### src/rtl/header_writer_pkg.sv
// header_writer_pkg
//   Shared definitions for the egress header writer: IOQ module-header
//   constants, Ethernet/IPv4 field positions within 64-bit packet words,
//   FSM state encoding, the rewrite descriptor layout and the RFC 1624
//   checksum patch used when the TTL is decremented.
package header_writer_pkg;

    localparam logic [7:0]  IO_QUEUE_STAGE_NUM = 8'hff;
    localparam int unsigned IOQ_DST_PORT_POS   = 48;

    // Word indices counted from the first ctrl==0 word of the packet
    localparam logic [2:0] WORD_ETH_DA  = 3'd1;
    localparam logic [2:0] WORD_ETH_SA  = 3'd2;
    localparam logic [2:0] WORD_IP_TTL  = 3'd3;
    localparam logic [2:0] WORD_IP_CSUM = 3'd4;
    localparam logic [2:0] WORD_CNT_MAX = 3'd5;

    localparam int unsigned MAC_DA_LSB    = 16;
    localparam int unsigned MAC_SA_LO_LSB = 32;
    localparam int unsigned TTL_LSB       = 8;
    localparam int unsigned CSUM_LSB      = 48;

    typedef enum logic [1:0] {
        ST_WAIT_INFO  = 2'd0,
        ST_MODULE_HDR = 2'd1,
        ST_ETH_IP     = 2'd2,
        ST_PAYLOAD    = 2'd3
    } state_t;

    typedef struct packed {
        logic [15:0] dst_port;
        logic [47:0] mac_dst;
        logic [47:0] mac_src;
        logic        dec_ttl;
        logic        drop;
    } rw_desc_t;

    localparam int unsigned RW_DESC_W = $bits(rw_desc_t);

    // Incremental checksum update for a TTL decrement: add 0x0100 with a
    // single end-around carry fold.
    function automatic logic [15:0] ttl_dec_csum(input logic [15:0] csum);
        logic [16:0] sum;
        sum = {1'b0, csum} + 17'h0100;
        return sum[15:0] + {15'd0, sum[16]};
    endfunction

endpackage

### src/rtl/header_writer_fallthrough_small_fifo.sv
// fallthrough_small_fifo
//   Small first-word-fall-through FIFO: the head entry is visible on dout
//   whenever empty is low. Writes while full are dropped.
//   Ports: din/wr_en (push), rd_en (pop), dout (head), nearly_full
//   (occupancy >= PROG_FULL_THRESHOLD), empty, reset (async, active-high), clk.
module fallthrough_small_fifo #(
    parameter int unsigned WIDTH               = 72,
    parameter int unsigned MAX_DEPTH_BITS      = 3,
    parameter int unsigned PROG_FULL_THRESHOLD = (1 << MAX_DEPTH_BITS) - 1
) (
    input  logic [WIDTH-1:0] din,
    input  logic             wr_en,
    input  logic             rd_en,
    output logic [WIDTH-1:0] dout,
    output logic             nearly_full,
    output logic             empty,
    input  logic             reset,
    input  logic             clk
);

    localparam int unsigned AW        = MAX_DEPTH_BITS;
    localparam int unsigned DW        = MAX_DEPTH_BITS + 1;
    localparam int unsigned MAX_DEPTH = 1 << MAX_DEPTH_BITS;

    logic [WIDTH-1:0] mem_q [MAX_DEPTH];
    logic [AW-1:0]    wr_ptr_q;
    logic [AW-1:0]    rd_ptr_q;
    logic [DW-1:0]    depth_q;
    logic             full;
    logic             wr;
    logic             rd;

    assign full        = (depth_q == DW'(MAX_DEPTH));
    assign empty       = (depth_q == '0);
    assign nearly_full = (depth_q >= DW'(PROG_FULL_THRESHOLD));
    assign wr          = wr_en && !full;
    assign rd          = rd_en && !empty;
    assign dout        = mem_q[rd_ptr_q];

    always_ff @(posedge clk) begin
        if (wr) begin
            mem_q[wr_ptr_q] <= din;
        end
    end

    always_ff @(posedge clk or posedge reset) begin
        if (reset) begin
            wr_ptr_q <= '0;
            rd_ptr_q <= '0;
            depth_q  <= '0;
        end else begin
            if (wr) wr_ptr_q <= wr_ptr_q + AW'(1);
            if (rd) rd_ptr_q <= rd_ptr_q + AW'(1);
            depth_q <= depth_q + DW'(wr) - DW'(rd);
        end
    end

endmodule

### src/rtl/header_writer.sv
// header_writer
//   Applies per-packet forwarding decisions to the NetFPGA packet stream:
//   sets the IOQ destination port, rewrites MAC DA/SA, optionally decrements
//   the IPv4 TTL with an incremental checksum patch, or drops the packet.
//   Optional feature macro: HEADER_WRITER_TTL_DEC_EN (TTL/checksum edit).
//   Ports:
//     clk, reset                   core clock, async active-high reset
//     in_data/in_ctrl/in_wr/in_rdy input packet stream
//     out_data/out_ctrl/out_wr     rewritten stream (registered, 1 cycle)
//     out_rdy                      downstream ready
//     rw_wr/rw_in_rdy              descriptor push / queue not nearly full
//     rw_dst_port, rw_mac_dst, rw_mac_src, rw_dec_ttl, rw_drop  descriptor
module header_writer
    import header_writer_pkg::*;
#(
    parameter int unsigned DATA_WIDTH = 64,
    parameter int unsigned CTRL_WIDTH = DATA_WIDTH / 8
) (
    input  logic                  clk,
    input  logic                  reset,
    input  logic [DATA_WIDTH-1:0] in_data,
    input  logic [CTRL_WIDTH-1:0] in_ctrl,
    input  logic                  in_wr,
    output logic                  in_rdy,
    output logic [DATA_WIDTH-1:0] out_data,
    output logic [CTRL_WIDTH-1:0] out_ctrl,
    output logic                  out_wr,
    input  logic                  out_rdy,
    input  logic                  rw_wr,
    output logic                  rw_in_rdy,
    input  logic [15:0]           rw_dst_port,
    input  logic [47:0]           rw_mac_dst,
    input  logic [47:0]           rw_mac_src,
    input  logic                  rw_dec_ttl,
    input  logic                  rw_drop
);

    state_t                state_q;
    logic [2:0]            cnt_q;
    rw_desc_t              desc_q;
    logic [DATA_WIDTH-1:0] out_data_q;
    logic [CTRL_WIDTH-1:0] out_ctrl_q;
    logic                  out_wr_q;

    rw_desc_t              fifo_din;
    rw_desc_t              fifo_desc;
    rw_desc_t              cur_desc;
    logic                  fifo_empty;
    logic                  fifo_nearly_full;
    logic                  xfer;
    logic                  pop;
    logic [2:0]            word_num;
    logic [DATA_WIDTH-1:0] data_d;

    assign fifo_din = {rw_dst_port, rw_mac_dst, rw_mac_src, rw_dec_ttl, rw_drop};

    fallthrough_small_fifo #(
        .WIDTH          (RW_DESC_W),
        .MAX_DEPTH_BITS (2)
    ) u_rw_fifo (
        .din         (fifo_din),
        .wr_en       (rw_wr),
        .rd_en       (pop),
        .dout        (fifo_desc),
        .nearly_full (fifo_nearly_full),
        .empty       (fifo_empty),
        .reset       (reset),
        .clk         (clk)
    );

    assign rw_in_rdy = !fifo_nearly_full;
    assign in_rdy    = out_rdy && !(state_q == ST_WAIT_INFO && fifo_empty);
    assign xfer      = in_wr && in_rdy;
    // The first word of a packet is accepted directly from ST_WAIT_INFO
    // (only possible with a descriptor queued); it uses the queue head and
    // pops it, so no separate "descriptor ready" state is needed.
    assign pop       = xfer && (state_q == ST_WAIT_INFO);
    assign cur_desc  = (state_q == ST_WAIT_INFO) ? fifo_desc : desc_q;
    assign word_num  = cnt_q + 3'd1;

    assign out_data = out_data_q;
    assign out_ctrl = out_ctrl_q;
    assign out_wr   = out_wr_q;

`ifndef HEADER_WRITER_TTL_DEC_EN
    logic unused_dec_ttl;
    assign unused_dec_ttl = cur_desc.dec_ttl;
`endif

    always_comb begin
        data_d = in_data;
        case (state_q)
            ST_WAIT_INFO, ST_MODULE_HDR: begin
                if (in_ctrl == CTRL_WIDTH'(IO_QUEUE_STAGE_NUM)) begin
                    data_d[IOQ_DST_PORT_POS +: 16] = cur_desc.dst_port;
                end else if (in_ctrl == '0) begin
                    data_d[63:MAC_DA_LSB] = cur_desc.mac_dst;
                    data_d[15:0]          = cur_desc.mac_src[47:32];
                end
            end
            ST_ETH_IP: begin
                if (word_num == WORD_ETH_SA) begin
                    data_d[MAC_SA_LO_LSB +: 32] = cur_desc.mac_src[31:0];
                end
`ifdef HEADER_WRITER_TTL_DEC_EN
                if (cur_desc.dec_ttl && word_num == WORD_IP_TTL) begin
                    data_d[TTL_LSB +: 8] = in_data[TTL_LSB +: 8] - 8'd1;
                end
                if (cur_desc.dec_ttl && word_num == WORD_IP_CSUM) begin
                    data_d[CSUM_LSB +: 16] = ttl_dec_csum(in_data[CSUM_LSB +: 16]);
                end
`endif
            end
            default: ;
        endcase
    end

    always_ff @(posedge clk or posedge reset) begin
        if (reset) begin
            state_q    <= ST_WAIT_INFO;
            cnt_q      <= '0;
            desc_q     <= '0;
            out_data_q <= '0;
            out_ctrl_q <= '0;
            out_wr_q   <= 1'b0;
        end else begin
            out_wr_q <= xfer && !cur_desc.drop;
            if (xfer) begin
                out_data_q <= data_d;
                out_ctrl_q <= in_ctrl;
                case (state_q)
                    ST_WAIT_INFO, ST_MODULE_HDR: begin
                        if (state_q == ST_WAIT_INFO) desc_q <= fifo_desc;
                        if (in_ctrl == '0) begin
                            state_q <= ST_ETH_IP;
                            cnt_q   <= WORD_ETH_DA;
                        end else begin
                            state_q <= ST_MODULE_HDR;
                        end
                    end
                    ST_ETH_IP, ST_PAYLOAD: begin
                        if (in_ctrl != '0) begin
                            state_q <= ST_WAIT_INFO;
                            cnt_q   <= '0;
                        end else begin
                            if (cnt_q != WORD_CNT_MAX) cnt_q <= word_num;
                            if (state_q == ST_ETH_IP && word_num == WORD_IP_CSUM) begin
                                state_q <= ST_PAYLOAD;
                            end
                        end
                    end
                    default: state_q <= ST_WAIT_INFO;
                endcase
            end
        end
    end

endmodule

### config.mk
export PLATFORM = asap7
export DESIGN_NAME = header_writer
export DESIGN_NICKNAME = d
export VERILOG_FILES = /design/src/rtl/header_writer_pkg.sv /design/src/rtl/header_writer_fallthrough_small_fifo.sv /design/src/rtl/header_writer.sv
export SDC_FILE = /design/constraint.sdc
export NUM_CORES = 1
export LEC_CHECK = 0
export BUFFER_PORTS_ARGS = -buffer_cell BUFx2_ASAP7_75t_R
export CORE_MARGIN = 1
export CORE_UTILIZATION = 28
export CORNER = BC
export CTS_CLUSTER_SIZE = 10
export DETAILED_ROUTE_END_ITERATION = 8
export GPL_ROUTABILITY_DRIVEN = 0
export HOLD_SLACK_MARGIN = 10.0
export PLACE_DENSITY = 0.53
export REMOVE_ABC_BUFFERS = 1
export SETUP_SLACK_MARGIN = 5.0
export SKIP_CTS_REPAIR_TIMING = 1
export SYNTH_ARGS = -nofsm -noshare
export SYNTH_HDL_FRONTEND = slang
export SYNTH_SLANG_ARGS = --single-unit
### constraint.sdc
# times in ps, capacitances in fF
create_clock -name clk -period 430 [get_ports clk]
set_input_delay 43 -clock clk [delete_from_list [all_inputs] [get_ports clk]]
set_output_delay 43 -clock clk [all_outputs]
set_load 0.5 [all_outputs]
==> results of run 1 <==
metal layers:
layer  GRT usage [%]  up-vias  part of all wire, %
M1                 -    12813                    -
M4              2.14      312                  6.2
M3              15.4     1390                   48
M7                 0        -                    0
M6                 0        0                    0
M5              2.75        2                  3.4
M2              18.0    18563                   42
worst register-to-register path, delay by kind of cell (launching register included):
family / cells / stage delay, ps
flip-flops: 1 / 85
buffers and inverters: 2 / 54
AO/OA/AOI/OAI: 1 / 18
AND/OR/NAND/NOR: 3 / 154
logic make-up (layout without fill, tap and decap cells):
kind of cell | Yosys count | after routing
flops | 650 | 650
other cells | 1 | 198
xor+xnor | 8 | 8
compound gates | 1161 | 1161
simple gates | 871 | 871
fa+ha+maj | 1 | 1
buf+inv | 575 | 1413
cell type report:
type | count | area [µm²] | share of cell area [%]
clock inverter | 6 | 2.57 | 0.473
sequential | 650 | 207 | 38.1
clock buffer | 128 | 26.6 | 4.90
inverter | 303 | 13.4 | 2.47
multi-input combinational | 2041 | 200 | 36.9
timing repair buffer | 976 | 73.8 | 13.6
tap | 366 | 10.7 | 1.97
tie | 198 | 8.66 | 1.60
sequential cells by signal, indices dropped and copies added, names as in the netlist:
signal	count
state_q	2
u_rw_fifo.rd_ptr_q	2
cnt_q	3
out_data	64
out_wr	1
desc_q	113
u_rw_fifo.depth_q	3
u_rw_fifo.wr_ptr_q	2
u_rw_fifo.mem_q	452
out_ctrl	8
cell usage in the layout (no fill, tap or decap), types with 2 or more instances in the layout:
master,instances
AND3x4,2
OR4x1,2
OR3x1,27
AO22x1,24
NOR2x1,341
XOR2x2,2
INVx2,10
OA22x2,9
OA21x2,125
DFFASRHQNx1,198
OA211x2,147
AND2x2,103
INVx1,292
AO32x1,36
OAI21x1,17
NAND2x1,241
CKINVDCx16,2
BUFx3,43
BUFx8,9
AND3x1,143
AO21x1,656
BUFx16f,66
AO221x1,32
DFFHQNx1,452
AOI22x1,32
NAND2x2,4
CKINVDCx12,3
AOI21x1,32
AO222x2,16
BUFx6f,28
OA31x2,33
TIEHIx1,198
BUFx2,958
XNOR2x2,6
Yosys cell counts (all sizes together), types with 33 or more instances:
library cell / instances / share of area (%)
AND2: 104 / 2.1
AND3: 145 / 2.9
AO21: 657 / 13
AO32: 36 / 0.95
BUF: 272 / 4.9
DFFASRHQN: 198 / 17
DFFHQN: 452 / 30
INV: 303 / 3.0
NAND2: 245 / 4.9
NOR2: 341 / 6.8
OA21: 125 / 2.9
OA211: 147 / 3.9
OA31: 33 / 1.6
how the worst max path moves through the flow:
| stage | startpoint | end | slack, ps | depth (start not counted) |
|---|---|---|---|---|
| global route | state_q[1]$_DFFE_PP0P_ | desc_q[60]$_DFFE_PP0P_ | 96 | 6 |
| finish | state_q[1]$_DFFE_PP0P_ | out_ctrl[1]$_DFFE_PP0P_ | 99 | 6 |
| global placement | state_q[1]$_DFFE_PP0P_ | u_rw_fifo.depth_q[2]$_DFF_PP0_ | 113 | 8 |
| detailed placement | state_q[1]$_DFFE_PP0P_ | u_rw_fifo.depth_q[2]$_DFF_PP0_ | 114 | 8 |
| CTS | state_q[1]$_DFFE_PP0P_ | u_rw_fifo.depth_q[2]$_DFF_PP0_ | 110 | 8 |
| floorplan | u_rw_fifo.rd_ptr_q[0]$_DFFE_PP0P_ | out_data[48]$_DFFE_PP0P_ | -1185 | 5 |
power by group through the flow:
stage	Clock [mW]	Combinational [mW]	Sequential, mW
global route	2.86	3.79	4.44
CTS	2.78	3.24	4.40
global placement	0	3.20	4.45
finish	2.74	3.60	4.40
detailed placement	0	3.22	4.45
floorplan	0	3.26	4.51
metrics by stage:
step	total power [mW]	cell area [µm²]	TNS (ps)	worst slack [ps]	cells
after floorplan	7.77	428	-265709	-1185	3192
after global placement	7.65	467	0	113	3893
after detailed placement	7.66	467	0	114	3893
after CTS	10.4	496	0	110	4027
after global routing	11.1	543	0	96.1	4668
final	10.7	543	0	98.9	4668
==> metrics.md, run 1 <==
| Metric | Value |
|---|---|
| Crit Path Max Fanout | `53` |
| Seq/Total Area, Yosys | `about 47%` |
| Violation count after the first detailed-route iteration | `641` |
| Worst R2R Path Depth | `6` |
| Starting Density | `28.3%` |
| Slew Viols, Final | `0` |
| Final hold violations | `0` |
| ANT cells | `0` |
| Xor/xnor share of the synthesized area | `0.291%` |
| Synth Warn # | `1` |
| Synth cell types | `40` |
| CP peak stage delay | `around 85 ps` |
| Worst EP arrival | `392 ps` |
| M4 WL | `around 740 µm` |
| Post-synthesis cell count | `3267` |
| Seq cells post-synth | `between 600 and 700` |
| # setup viols final | `0` |
| Slew headroom | `20.5%` |
| M3 wire length | `5750 µm` |
| Status | `complete, no violations` |
| Num CTS Buffers | `74` |
| Adder-Cell Fraction of Synth Area | `0.0462%` |
| Ratio of cells with drive above 1 in the final layout | `36.6%` |
| HP Class | `in2reg` |
| Crit path buf inv count | `2` |
| Reg2reg end | `out_ctrl[1]$_DFFE_PP0P_` |
| Die height | `41.7 µm` |
| R2R Setup Slk | `99 ps` |
| Min-Delay Endpoint | `u_rw_fifo.mem_q[3][90]$_DFFE_PP_` |
| CTS sink count | `650` |
| Sequential share of power | `40.9%` |
| Detailed placement HPWL | `7100 µm` |
| Core Util, Final | `34.7%` |
| GR Overflow Total | `0` |
| Critical path cell sequence | `AND5x2, OR3x4, BUFx6f, NAND2x1, OA21x2, BUFx2` |
| Clk slew on worst S/H paths | `between 9 and 10 ps` |
| H-tree depth | `3` |
| Crit Path Category | `reg2reg` |
| Via Count | `roughly 33000` |
| Largest net degree at the start of global routing | `119` |
| Clk buf depth | `3` |
| Die ar. | `around 0.0017 mm²` |
| Rows | `between 100 and 150` |
| Worst-skew pair later-pin latency | `82 ps` |
| # DRC | `0` |
| CP required | `between 400 and 500 ps` |
| Total wire length | `11900 µm` |
| Clock Skews | `9.66 ps` |
| Maximum vdd drop | `4970 µV` |
| Compound-Gate Fraction of Synth Area | `a little over a quarter` |
| Dominant synthesized flop cell | `DFFHQNx1` |
| DRT Pass-1 Iters | `4` |
| WL M2 | `roughly 5000 µm` |
| TritonCTS clock tree | `done` |
| Clock network power share | `25.5%` |
| Maximum Capacitance Violations | `0` |
| Detailed-route vias per instance | `7.09` |
| Global Route Usage Sum | `7.81%` |
| Layout net count | `between 4000 and 5000` |
| Critical Path Start Type | `flip-flop` |
| ANT nets after route | `0` |
| Chip width | `41.7 µm` |
| LEAKAGE | `315 nW` |
| Tcrit/Tclk final | `between 70% and 80%` |
| Int Power | `7.48 mW` |
| Logic pwr share | `33.6%` |
| Mean Syn Cell Area | `0.135 µm²` |
| Slew @ Worst Pin | `around 250 ps` |
| RSZ-0062 raised after global routing | `no` |
| Switching share of total power | `30.3%` |
| CTS Root Cell | `BUFx8` |
| Area Overhead vs Synth | `22.9%` |
| Crit end category | `flip-flop` |
| Largest family of logic cells by synthesized area | `compound AO/OA/AOI/OAI gates` |
| Sw Pwr | `~3.3 mW` |
| Hold path depth | `5` |
| Critical path's slowest cell | `DFFASRHQNx1` |
| I/O pin cnt | `roughly 270` |
| Simple-Gate Fraction of Synth Area | `17.4%` |
| Fill count | `7518` |
| Pwr/cell area | `19800 mW/mm²` |
| Async SR Flop Fraction | `between 30% and 40%` |
| Vias in the first global route | `27355` |
| Port bufs | `264` |
| First-pass GRT wire length | `approximately 17000 µm` |
| DR WL/cell | `2.54 µm` |
| Crit-path leading delay family | `simple AND/OR/NAND/NOR gates` |
| Max Freq | `3.02 GHz` |
| Post-Syn Area | `441 µm²` |
| Final min period | `331 ps` |
| FF-to-FF Start | `state_q[1]$_DFFE_PP0P_` |
| Final hold slack | `around 15 ps` |
| CORE AREA | `0.00156 mm²` |
| Hold_sp | `rw_mac_dst[40]` |
No activity file was read; power rests on OpenSTA's default activity.
==> run 2, diff against run 1 <==
--- a/config.mk
+++ b/config.mk
@@ -13,7 +13,7 @@
 export DETAILED_ROUTE_END_ITERATION = 8
 export GPL_ROUTABILITY_DRIVEN = 0
 export HOLD_SLACK_MARGIN = 10.0
-export PLACE_DENSITY = 0.53
+export PLACE_DENSITY = 0.51
 export REMOVE_ABC_BUFFERS = 1
 export SETUP_SLACK_MARGIN = 5.0
 export SKIP_CTS_REPAIR_TIMING = 1
==> constraint.sdc (replaced) <==
# times in ps, capacitances in fF
create_clock -name clk -period 325 [get_ports clk]
set_input_delay 32.5 -clock clk [delete_from_list [all_inputs] [get_ports clk]]
set_output_delay 32.5 -clock clk [all_outputs]
set_load 0.5 [all_outputs]
==> metrics.md, run 2 (synthesis gave the netlist of run 1 again) <==
| Metric | Value |
|---|---|
| Status | `complete, no violations (unchanged)` |
| Final hold slack | `16.5 ps (was 14.7 ps)` |
| Port bufs | `264 (unchanged)` |
| Vias in the first global route | `27199 (was 27355)` |
| Die height | `41.7 µm (unchanged)` |
| TritonCTS clock tree | `done (unchanged)` |
| Die ar. | `0.00174 mm² (unchanged)` |
| Core Util, Final | `35.7% (was 34.7%)` |
| Num CTS Buffers | `74 (unchanged)` |
| Worst EP arrival | `368 ps (was 392 ps)` |
| Worst-skew pair later-pin latency | `81 ps (was 82 ps)` |
| CP required | `393 ps (was 491 ps)` |
| Ratio of cells with drive above 1 in the final layout | `39.3% (was 36.6%)` |
| DR WL/cell | `2.44 µm (was 2.54 µm)` |
| Layout net count | `4638 (was 4436)` |
| I/O pin cnt | `266 (unchanged)` |
| CTS sink count | `650 (unchanged)` |
| Final min period | `300 ps (was 331 ps)` |
| Largest register FFs | `452 (unchanged)` |
| Crit Path Max Fanout | `33 (was 53)` |
| Crit-path most repeated cell | `BUFx2` |
| Slew @ Worst Pin | `220 ps (was 255 ps)` |
| GR Overflow Total | `0 (unchanged)` |
| ANT cells | `0 (unchanged)` |
| Finished Layout Cells | `4863 (was 4668)` |
| Detailed-route vias per instance | `6.95 (was 7.09)` |
| CP peak stage delay | `65 ps (was 85 ps)` |
| Commonest non-fill, non-tap cells in the layout | `1117 x BUFx2, 656 x AO21x1, 452 x DFFHQNx1, 341 x NOR2x1, 292 x INVx1 (was 958 x BUFx2, 656 x AO21x1, 452 x DFFHQNx1, 341 x NOR2x1, 292 x INVx1)` |
| Top reg by flops | `u_rw_fifo.mem_q (unchanged)` |
| Via Count | `33790 (was 33080)` |
| Maximum Capacitance Violations | `0 (unchanged)` |
| First-pass GRT wire length | `16700 µm (was 16800 µm)` |
| Total power | `14.2 mW (was 10.7 mW)` |
| H-tree depth | `3 (unchanged)` |
| Area Overhead vs Synth | `26.2% (was 22.9%)` |
| # DRC | `0 (unchanged)` |
| Rows | `146 (unchanged)` |
| # setup viols final | `0 (unchanged)` |
| RSZ-0062 raised after global routing | `no (unchanged)` |
| Fill count | `7775 (was 7518)` |
| Maximum vdd drop | `5660 µV (was 4970 µV)` |
| Clk slew on worst S/H paths | `9 ps (was 10 ps)` |
| WL M2 | `5080 µm (was 4980 µm)` |
| Critical Path Start Type | `flip-flop (unchanged)` |
| M4 WL | `754 µm (was 740 µm)` |
| Global Route Usage Sum | `7.75% (was 7.81%)` |
| Final hold violations | `0 (unchanged)` |
| Slew Viols, Final | `0 (unchanged)` |
| Total wire length | `11800 µm (was 11900 µm)` |
| HP Class | `in2reg (unchanged)` |
| M3 wire length | `5650 µm (was 5750 µm)` |
| Pwr/cell area | `25500 mW/mm² (was 19800 mW/mm²)` |
| DR top layer | `M5` |
| Starting Density | `28.3% (unchanged)` |
| LEAKAGE | `329 nW (was 315 nW)` |
| ANT nets after route | `0 (unchanged)` |
| Chip width | `41.7 µm (unchanged)` |
| Violation count after the first detailed-route iteration | `765 (was 641)` |
| Placed Cells | `3930 (was 3893)` |
| Critical path cell sequence | `AND5x2, OR3x4, BUFx6f, AO221x1, BUFx2, AO32x1, BUFx2 (was AND5x2, OR3x4, BUFx6f, NAND2x1, OA21x2, BUFx2)` |
| Max Freq | `3.34 GHz (was 3.02 GHz)` |
| Crit end category | `flip-flop (unchanged)` |
| Crit-path leading delay family | `simple AND/OR/NAND/NOR gates (unchanged)` |
| Clock Skews | `8.80 ps (was 9.66 ps)` |
| Crit path buf inv count | `3 (was 2)` |
| CTS Root Cell | `BUFx8 (unchanged)` |
| DRT Pass-1 Iters | `4 (unchanged)` |
| CORE AREA | `0.00156 mm² (unchanged)` |
| Critical path's slowest cell | `DFFASRHQNx1 (unchanged)` |
| Leading cell type in the layout, fill and taps excluded | `BUFx2 (unchanged)` |
| Crit Path Category | `reg2reg (unchanged)` |
| Detailed placement HPWL | `7430 µm (was 7100 µm)` |
| Tcrit/Tclk final | `92.2% (was 77.0%)` |
| Largest net degree at the start of global routing | `88 (was 119)` |
| Slew headroom | `31.1% (was 20.5%)` |
| Clk buf depth | `3 (unchanged)` |
run 2: cell count changes in the layout (fill, tap and decap cells not counted):
cell        before   now
BUFx16f         66    70
INVx8            0     1
BUFx3           43    68
CKINVDCx20       1     0
CKINVDCx16       2     0
BUFx2          958  1117
CKINVDCx12       3     0
BUFx6f          28    40
run 2: where the power goes:
part,internal (mW),leakage (nW),total [mW],switching (mW)
logic,2.64,208,4.83,2.19
registers,5.08,94.0,5.83,0.745
clock network,2.26,26.4,3.58,1.31
run 2: layout make-up:
| class | instances | area, µm² | area share (%) |
|---|---|---|---|
| Tap cell | 366 | 10.7 | 1.92 |
| Clock inverter | 1 | 0.146 | 0.0262 |
| Multi-Input combinational cell | 2041 | 200 | 35.9 |
| Tie cell | 198 | 8.66 | 1.55 |
| Clock buffer | 126 | 27.5 | 4.93 |
| Sequential cell | 650 | 207 | 37.1 |
| Timing Repair Buffer | 1178 | 89.8 | 16.1 |
| Inverter | 303 | 13.4 | 2.41 |
run 2: final timing paths:
path                                                     end                   start  slack, ps  cells past startpoint
max                                 out_data[55]$_DFFE_PP0P_  state_q[0]$_DFFE_PP0P_         25                      7
min                                     cnt_q[0]$_DFFE_PP0P_                   in_wr         17                      5
max reg2reg                         out_data[55]$_DFFE_PP0P_  state_q[0]$_DFFE_PP0P_         25                      7
min reg2reg                           desc_q[88]$_DFFE_PP0P_  desc_q[88]$_DFFE_PP0P_         39                      1
max in group asynchronous  u_rw_fifo.wr_ptr_q[0]$_DFFE_PP0P_                   reset        237                      7
min in group asynchronous             desc_q[46]$_DFFE_PP0P_                   reset         17                      6
run 2: worst min-delay path, cell delays in order:
cell and delay, ps:
BUFx2 12, BUFx2 14, INVx1 11, OR3x1 21, AO22x1 14
run 2: through the flow:
step / TNS (ps) / setup WS [ps] / cell area, µm²
finish: 0 / 25.2 / 557
global route: 0 / 20.2 / 557
CTS: 0 / 43.3 / 498
detailed placement: 0 / 51.9 / 471
global placement: 0 / 54.1 / 471
floorplan: -347046 / -1290 / 428
run 2: metal layers:
layer	vias to the layer above	GRT usage, %
M2	18879	18.7
M6	0	0
M1	13210	-
M4	288	2.00
M5	0	2.63
M3	1413	14.8
M7	-	0
